--- config.mk ---
export PLATFORM = asap7
export DESIGN_NAME = instr_fetch
export DESIGN_NICKNAME = d
export VERILOG_FILES = /design/src/rtl/rv_core_pkg.sv /design/src/rtl/instr_ram_sp.sv /design/src/rtl/instr_fetch.sv
export SDC_FILE = /design/constraint.sdc
export NUM_CORES = 2
export LEC_CHECK = 0
export BUFFER_PORTS_ARGS = -buffer_cell BUFx4_ASAP7_75t_R
export CORE_MARGIN = 1
export CORE_UTILIZATION = 65
export CORNER = TC
export DETAILED_ROUTE_END_ITERATION = 8
export GPL_TIMING_DRIVEN = 0
export PLACE_DENSITY = 0.87
export SLEW_MARGIN = 20
export SYNTH_ARGS = -nofsm -noshare
export SYNTH_HDL_FRONTEND = slang
export SYNTH_HIERARCHICAL = 1
export SYNTH_MINIMUM_KEEP_SIZE = 0
export SYNTH_SLANG_ARGS = --single-unit
--- constraint.sdc ---
# times in ps, capacitances in fF
create_clock -name clk -period 1330 [get_ports clk]
set_clock_uncertainty 15 [all_clocks]
set_input_delay 0 -clock clk [delete_from_list [all_inputs] [get_ports clk]]
set_output_delay 0 -clock clk [all_outputs]
set_load 1 [all_outputs]
--- src/rtl/rv_core_pkg.sv ---
// Shared core types: instruction width and fetch-side FSM encoding.
// Imported by the fetch unit and its program RAM.
package rv_core_pkg;

  localparam int INSTR_W = 32;

  typedef enum logic [2:0] {
    IDLE    = 3'd0,
    WAIT    = 3'd1,
    READ    = 3'd2,
    PRESENT = 3'd3,
    FINISH  = 3'd4
  } fetch_state_e;

endpackage

--- src/rtl/instr_ram_sp.sv ---
// Single-port program RAM, synchronous read, not reset.
// One shared address; the owner never writes and reads in the same cycle.
module instr_ram_sp
  import rv_core_pkg::*;
#(
  parameter  int DEPTH = 64,
  localparam int AW    = $clog2(DEPTH)
) (
  input  logic               clk,
  input  logic               we,
  input  logic               re,
  input  logic [AW-1:0]      addr,
  input  logic [INSTR_W-1:0] wdata,
  output logic [INSTR_W-1:0] rdata
);

  logic [INSTR_W-1:0] mem [DEPTH];

  always_ff @(posedge clk) begin
    if (we && (int'(addr) < DEPTH))
      mem[addr] <= wdata;
    if (re)
      rdata <= mem[addr];
  end

endmodule

--- src/rtl/instr_fetch.sv ---
// Instruction-supply side of the decoder handshake: program RAM,
// PC, delivery counter and a one-word-per-request fetch FSM.
module instr_fetch
  import rv_core_pkg::*;
#(
  parameter  int DEPTH = 64,
  localparam int AW    = $clog2(DEPTH)
) (
  input  logic               clk,
  input  logic               reset_n,
  input  logic               prog_we,
  input  logic [AW-1:0]      prog_addr,
  input  logic [INSTR_W-1:0] prog_wdata,
  input  logic [AW:0]        prog_len,
  input  logic               start,
  input  logic               next_instr,
  output logic [INSTR_W-1:0] instr,
  output logic               instr_valid,
  output logic [AW-1:0]      pc,
  output logic               busy,
  output logic               done,
  output logic [AW:0]        fetch_cnt
);

  localparam logic [AW:0] DEPTH_W = (AW+1)'(DEPTH);
  localparam logic [AW:0] ONE_W   = (AW+1)'(1);

  fetch_state_e state, state_nx;

  logic [AW:0]        len_q;
  logic [AW:0]        len_clamp;
  logic [AW:0]        cnt_inc;
  logic               ram_we;
  logic               ram_re;
  logic [AW-1:0]      ram_addr;
  logic [INSTR_W-1:0] ram_rdata;

  assign len_clamp = (prog_len > DEPTH_W) ? DEPTH_W : prog_len;
  assign cnt_inc   = fetch_cnt + ONE_W;

  assign busy = (state != IDLE);
  assign done = (state == FINISH);

  // Reads are issued every WAIT cycle so the word is ready
  // in READ; writes only land while idle.
  always_comb begin
    ram_we   = 1'b0;
    ram_re   = 1'b0;
    ram_addr = pc;
    unique case (1'b1)
      (state == IDLE): begin
        ram_we   = prog_we;
        ram_addr = prog_addr;
      end
      (state == WAIT): ram_re = 1'b1;
      default: ;
    endcase
  end

  instr_ram_sp #(
    .DEPTH (DEPTH)
  ) u_ram (
    .clk   (clk),
    .we    (ram_we),
    .re    (ram_re),
    .addr  (ram_addr),
    .wdata (prog_wdata),
    .rdata (ram_rdata)
  );

  always_comb begin
    state_nx = state;
    unique case (state)
      IDLE: begin
        if (start)
          state_nx = (len_clamp == '0) ? FINISH : WAIT;
      end
      WAIT: begin
        if (next_instr)
          state_nx = READ;
      end
      READ:    state_nx = PRESENT;
      PRESENT: state_nx = (cnt_inc == len_q) ? FINISH : WAIT;
      FINISH:  state_nx = IDLE;
      default: state_nx = IDLE;
    endcase
  end

  // instr_valid comes only from state, never from next_instr.
  always_ff @(posedge clk) begin
    if (!reset_n) begin
      state       <= IDLE;
      instr       <= '0;
      instr_valid <= 1'b0;
      pc          <= '0;
      fetch_cnt   <= '0;
      len_q       <= '0;
    end else begin
      state       <= state_nx;
      instr_valid <= (state == READ);
      if (state == READ)
        instr <= ram_rdata;
      if ((state == IDLE) && start) begin
        len_q     <= len_clamp;
        pc        <= '0;
        fetch_cnt <= '0;
      end
      if (state == PRESENT) begin
        pc        <= pc + 1'b1;
        fetch_cnt <= cnt_inc;
      end
    end
  end

endmodule

# Yosys cells after proc, flatten, opt, wreduce, memory -nomap -nowiden
# Memories as Yosys holds them, arrays and structs flattened. A register that Yosys moved wholly into a read port is not among the register bits.
# Cells that the tools add are included.
[op_classes] n_reduce_logical=6 n_mux=15 eq_ne=7 magnitude_cmp=1 n_addsub=2
[ops] operator="7-bit 2-to-1 mux" n=3
[ops] operator="6-bit 2-to-1 mux" n=3
[ops] operator="3-bit 2-to-1 mux" n=4
[ops] operator="3-bit case mux with 4 select lines" n=1
[ops] operator="7-bit by 1-bit adder with 7-bit output, second input constant" n=1
[ops] operator="7-bit equality test" n=1
[ops] operator="7-bit greater-than comparator, second input constant" n=1
[ops] operator="7-bit logical NOT" n=1
[ops] operator="6-bit by 1-bit adder with 6-bit output, second input constant" n=1
[ops] operator="3-bit by 2-bit equality test with 1-bit output, second input constant" n=2
[ops] operator="1-bit 2-to-1 mux" n=4
[ops] operator="2-bit != test, second input constant" n=2
[ops] operator="3-bit by 1-bit equality test with 1-bit output, second input constant" n=1
[ops] operator="3-bit equality test, second input constant" n=1
[ops] operator="3-bit logical NOT" n=1
[ops] operator="3-bit nonzero test" n=1
[ops] operator="2-bit AND reduction" n=1
[ops] operator="2-bit nonzero test" n=1
[ops] operator="1-bit logical AND" n=1
[totals] inputBits=50 ram_bits=2048 output_inout_bits=48 regBits=56 wordCells=38 n_memories=1
[memory_table] name="u_ram.mem" depth=64 width=32 read_ports=1 rd_clocked_by_memory_dff=1 write_ports=1 line_no="instr_ram_sp.sv:17" text="logic [INSTR_W-1:0] mem [DEPTH];"

# Longest topological paths before layout
[depth] word_depth=6 ltp_mapped=16 mapped_depth_nobuf=9

# By module
# The synthesis kept the hierarchy.
[modules_own_cells] module="instr_ram_sp" cells_per_inst=10022 instances=1 seq_area_each_um2=606.528 area_per_inst_um2=1350.487
[modules_own_cells] module="instr_fetch" cells_per_inst=326 instances=1 seq_area_each_um2=16.330 area_per_inst_um2=39.905

# Worst setup path after synthesis
# Ideal clock, no wire load.
[synth_timing] kind="flip-flop to flip-flop" start="register state[0]" end="register u_ram.rdata[19] (read register of u_ram.mem)" arrival_ps=441.4 setup_time_ps=19.7 required_ps=1295.3 path_slack_ps=853.9 n_path_buf=6 period_less_slack_ps=476.1 stages_incl_launch_ff=15 cell_sequence="DFFHQNx1 -> BUFx2 -> AND3x1 -> BUFx3 -> INVx1 -> AO21x1 -> BUFx6f -> BUFx4f -> BUFx3 -> BUFx2 -> OR3x1 -> OA211x2 -> NAND3x1 -> AND3x1 -> OA31x2"
[synth_between] elab_chain_cells=2 elab_cells_between_ends=4 classes_between="eq/ne (1); mux (2); reduce/logical (1)"
[synth_lines] element="from (decl)" line_no="instr_fetch.sv:28" text="fetch_state_e state, state_nx;"
[synth_lines] element="from (signal assigned)" line_no="instr_fetch.sv:99" text="state <= state_nx;"
[synth_lines] element="3-bit logical NOT" line_no="instr_fetch.sv:51" text="(state == IDLE): begin"
[synth_lines] element="6-bit 2-to-1 mux" line_no="instr_fetch.sv:50" text="unique case (1'b1)"
[synth_lines] element="named net ram_addr[1]" line_no="instr_fetch.sv:35" text="logic [AW-1:0] ram_addr;"
[synth_lines] element="to (decl)" line_no="instr_ram_sp.sv:14" text="output logic [INSTR_W-1:0] rdata"
# The timed path passes the listed nets, and every way through them passes these cells.
# A chain may end at the register's enable or synchronous reset.

# Worst setup path in the final report
[layout_timing] start="register state[0]" end="register u_ram.rdata[14] (read register of u_ram.mem)"
# Same word-level chain as after synthesis.

==> impl_metrics.env <==
export IMPL_outcome="complete, no violations"
export IMPL_syn2layout_area_growth_pct=6.99
export IMPL_synthFlopType="DFFHQNx1_ASAP7_75t_R"
export IMPL_antenna_cells_inserted=0
export IMPL_leakage_uw=1.29
export IMPL_synth_area_per_cell_um2=0.134
export IMPL_ys_seq_area_frac=0.448
export IMPL_critPathLaunchType="register"
export IMPL_worst_path_fanout_max=10
export IMPL_cts_root_buf="BUFx16f_ASAP7_75t_R"
export IMPL_min_path_cells=6
export IMPL_postSynth_asyncResetShare=0
export IMPL_synthesis_instances=10300
export IMPL_die_width_um=48.3
export IMPL_critical_path_arrival_ps=838
export IMPL_criticalPathCategory="register to register"
export IMPL_cts_htree_levels=3
export IMPL_cts_resized=0
export IMPL_routed_wire_length_per_instance_um=5.62
export IMPL_post_syn_area_um2=1390
export IMPL_detailed_place_area_um2=1410
export IMPL_rsz0062_at_grt="no"
export IMPL_die_area_um2=2330
export IMPL_track_usage=0.311
export IMPL_final_net_count=10800
export IMPL_timing_critical_path_required_ps=1417
export IMPL_worst_hold_path_type="primary input to register"
export IMPL_routed_via_density=10.9
export IMPL_worstRegToRegCells=13
export IMPL_stdcell_area_um2=1490
export IMPL_detail_route_drc_violations=0
export IMPL_power_density_nw_per_um2=4790
export IMPL_slew_violations=0
export IMPL_cap_violations=0
export IMPL_peakVddDrop_mv=2.06
export IMPL_cts_root_to_sink_buffers=3
export IMPL_fin_ws_ps=579
export IMPL_design_core_area_um2=2130
export IMPL_fmaxAchievable_mhz=1330
export IMPL_cts_tree="built"
export IMPL_maximum_number_of_pins_on_one_net_before_global_route_repair=26
export IMPL_layout_cells_most_common_list="2,137 x AO21x1_ASAP7_75t_R, 2,136 x DFFHQNx1_ASAP7_75t_R, 2,047 x NOR2x1_ASAP7_75t_R"
export IMPL_first_iter_violations=4956
export IMPL_finalWeightedCongestion=0.836
export IMPL_clkLatencyLatePin_ps=116
export IMPL_port_buffer_count=65
export IMPL_final_common_cell="AO21x1_ASAP7_75t_R"
export IMPL_drt_wl_total_mm=63.4
export IMPL_place_inst=10800
export IMPL_max_slew_margin_rel=0.371
export IMPL_final_layout_size_suffix_gt1_frac=0.227
export IMPL_total_m3_wirelength_after_detailed_routing_mm=24.1
export IMPL_m2_length_mm=12.1
export IMPL_setup_total_negative_slack_ps=0
export IMPL_timing_critical_path_to_type="register"
export IMPL_vias=124000
export IMPL_syn_nets=10400
export IMPL_ys_seq_elements=2136
export IMPL_post_cts_repair_setup_buffers=0
export IMPL_ios=98
export IMPL_route_m4_wl_mm=16.8
export IMPL_drt_first_pass_iters=7
export IMPL_tightest_slew_ps=201
export IMPL_gr_total_overflow=0
export IMPL_grt_first_pass_wirelength_mm=80.1
export IMPL_count_of_yosys_warnings_during_synthesis=33
export IMPL_clk_sinks=2136
export IMPL_fp_dieH_um=48.3
export IMPL_initial_core_util=0.651
export IMPL_finalSetupViolCount=0
export IMPL_via_count_of_the_first_global_routing_pass=96500
export IMPL_final_cells=11300
export IMPL_cts_made_buffers=109
export IMPL_finalCriticalPeriod_ps=751
export IMPL_synth_cell_type_count=47
export IMPL_hold_buffers=253
export IMPL_placement_setup_worst_slack_ps=647
export IMPL_period_share=0.565
export IMPL_number_of_nets_with_antenna_violations_after_routing=0
export IMPL_row_count=171
export IMPL_finalHoldViolations=0
export IMPL_ff2ff_setup_slack_ps=579
export IMPL_place_detailed_hpwl_mm=43.3
export IMPL_cts_reportedPaths_clkPinSlew_ps=17
-- per-layer routing --
metal,part of all wire,global-route usage
M7,0.0037,0.00618
M6,0.030,0.0200
M2,0.19,0.523
M3,0.38,0.522
M4,0.26,0.284
M5,0.13,0.228
-- synthesized netlist by cell type, types with 8 or more instances --
library cell,n,area (µm²)
AND2x2_ASAP7_75t_R,185,16.2
AND3x1_ASAP7_75t_R,95,8.31
AND4x1_ASAP7_75t_R,16,1.63
AO211x2_ASAP7_75t_R,12,2.80
AO21x1_ASAP7_75t_R,2137,187
AO221x1_ASAP7_75t_R,208,30.3
AO222x2_ASAP7_75t_R,48,8.40
AO22x1_ASAP7_75t_R,16,2.10
AO31x2_ASAP7_75t_R,51,11.9
AO32x1_ASAP7_75t_R,34,3.97
AO33x2_ASAP7_75t_R,17,2.48
AOI21x1_ASAP7_75t_R,80,9.33
BUFx2_ASAP7_75t_R,812,59.2
BUFx3_ASAP7_75t_R,220,19.2
BUFx4f_ASAP7_75t_R,34,3.97
BUFx6f_ASAP7_75t_R,18,2.62
DFFHQNx1_ASAP7_75t_R,2136,623
INVx1_ASAP7_75t_R,485,21.2
NAND2x1_ASAP7_75t_R,244,21.3
NOR2x1_ASAP7_75t_R,2047,179
OA211x2_ASAP7_75t_R,171,19.9
OA21x2_ASAP7_75t_R,105,10.7
OA222x2_ASAP7_75t_R,32,5.60
OA22x2_ASAP7_75t_R,64,9.33
OA31x2_ASAP7_75t_R,68,14.9
OA33x2_ASAP7_75t_R,8,1.17
OAI21x1_ASAP7_75t_R,138,16.1
OAI22x1_ASAP7_75t_R,324,47.2
OR2x2_ASAP7_75t_R,91,7.96
OR3x1_ASAP7_75t_R,322,28.2
OR4x1_ASAP7_75t_R,84,8.57
OR5x1_ASAP7_75t_R,11,1.28
-- per-stage QoR --
step	power, µW	hold slack (ps)	util
final	7130	16.2	0.697
after CTS	6980	0.0400	0.697
after global placement	5350	31.5	0.660
after global routing	7150	12.4	0.697
after floorplan	4970	4.40	-
after detailed placement	5390	31.3	0.660
-- cell type report --
| class | instances | area (µm²) |
|---|---|---|
| flip-flops and latches | 2136 | 623 |
| fillers | 9780 | 647 |
| well taps | 428 | 12.5 |
| inverters | 487 | 21.3 |
| repair buffers | 318 | 25.1 |
| plain buffers | 1086 | 85.4 |
| clock inverters | 20 | 2.61 |
| clock buffers | 170 | 57.1 |
| multi-input cells | 6639 | 661 |
-- worst max-delay path: stages (launching register included) --
cell	delay, ps
DFFHQNx1_ASAP7_75t_R	49
BUFx2_ASAP7_75t_R	32
AND3x1_ASAP7_75t_R	20
BUFx3_ASAP7_75t_R	25
INVx1_ASAP7_75t_R	36
AO21x1_ASAP7_75t_R	59
BUFx6f_ASAP7_75t_R	39
BUFx3_ASAP7_75t_R	47
BUFx2_ASAP7_75t_R	85
BUFx2_ASAP7_75t_R	93
BUFx3_ASAP7_75t_R	72
OAI21x1_ASAP7_75t_R	38
AO222x2_ASAP7_75t_R	54
OA31x2_ASAP7_75t_R	25
-- registers in the layout (all words and copies together), names as in the netlist --
name         flops
fetch_cnt        7
instr           32
instr_valid      1
len_q            7
pc               6
state            3
u_ram/mem     2048
u_ram/rdata     32
-- path summary, 6_finish.rpt --
kind / startpoint / endpoint
hold reg to reg: u_ram/mem[2][25] / u_ram/mem[2][25]
hold / removal: prog_wdata[20] / u_ram/mem[24][20]
setup / recovery: state[0] / u_ram/rdata[14]
setup reg to reg: state[0] / u_ram/rdata[14]
-- logic make-up (layout without fill, tap and decap cells) --
family                    after synthesis  after routing  share of synthesized area
DFF                                  2136           2136                      0.448
xor gates and xnor gates               10             10                    0.00116
buffers and inverters                1573           2081                     0.0768
AOI/OAI and AO/OA                    3520           3520                      0.276
and+or+nand+nor                      3109           3109                      0.198
-- power breakdown --
group          total [µW]  internal, µW  switching [µW]
Clock                1650           958             692
Sequential           3440          2960             483
Combinational        2040          1030            1020
Note: power is estimated with default switching activity, not from simulation.
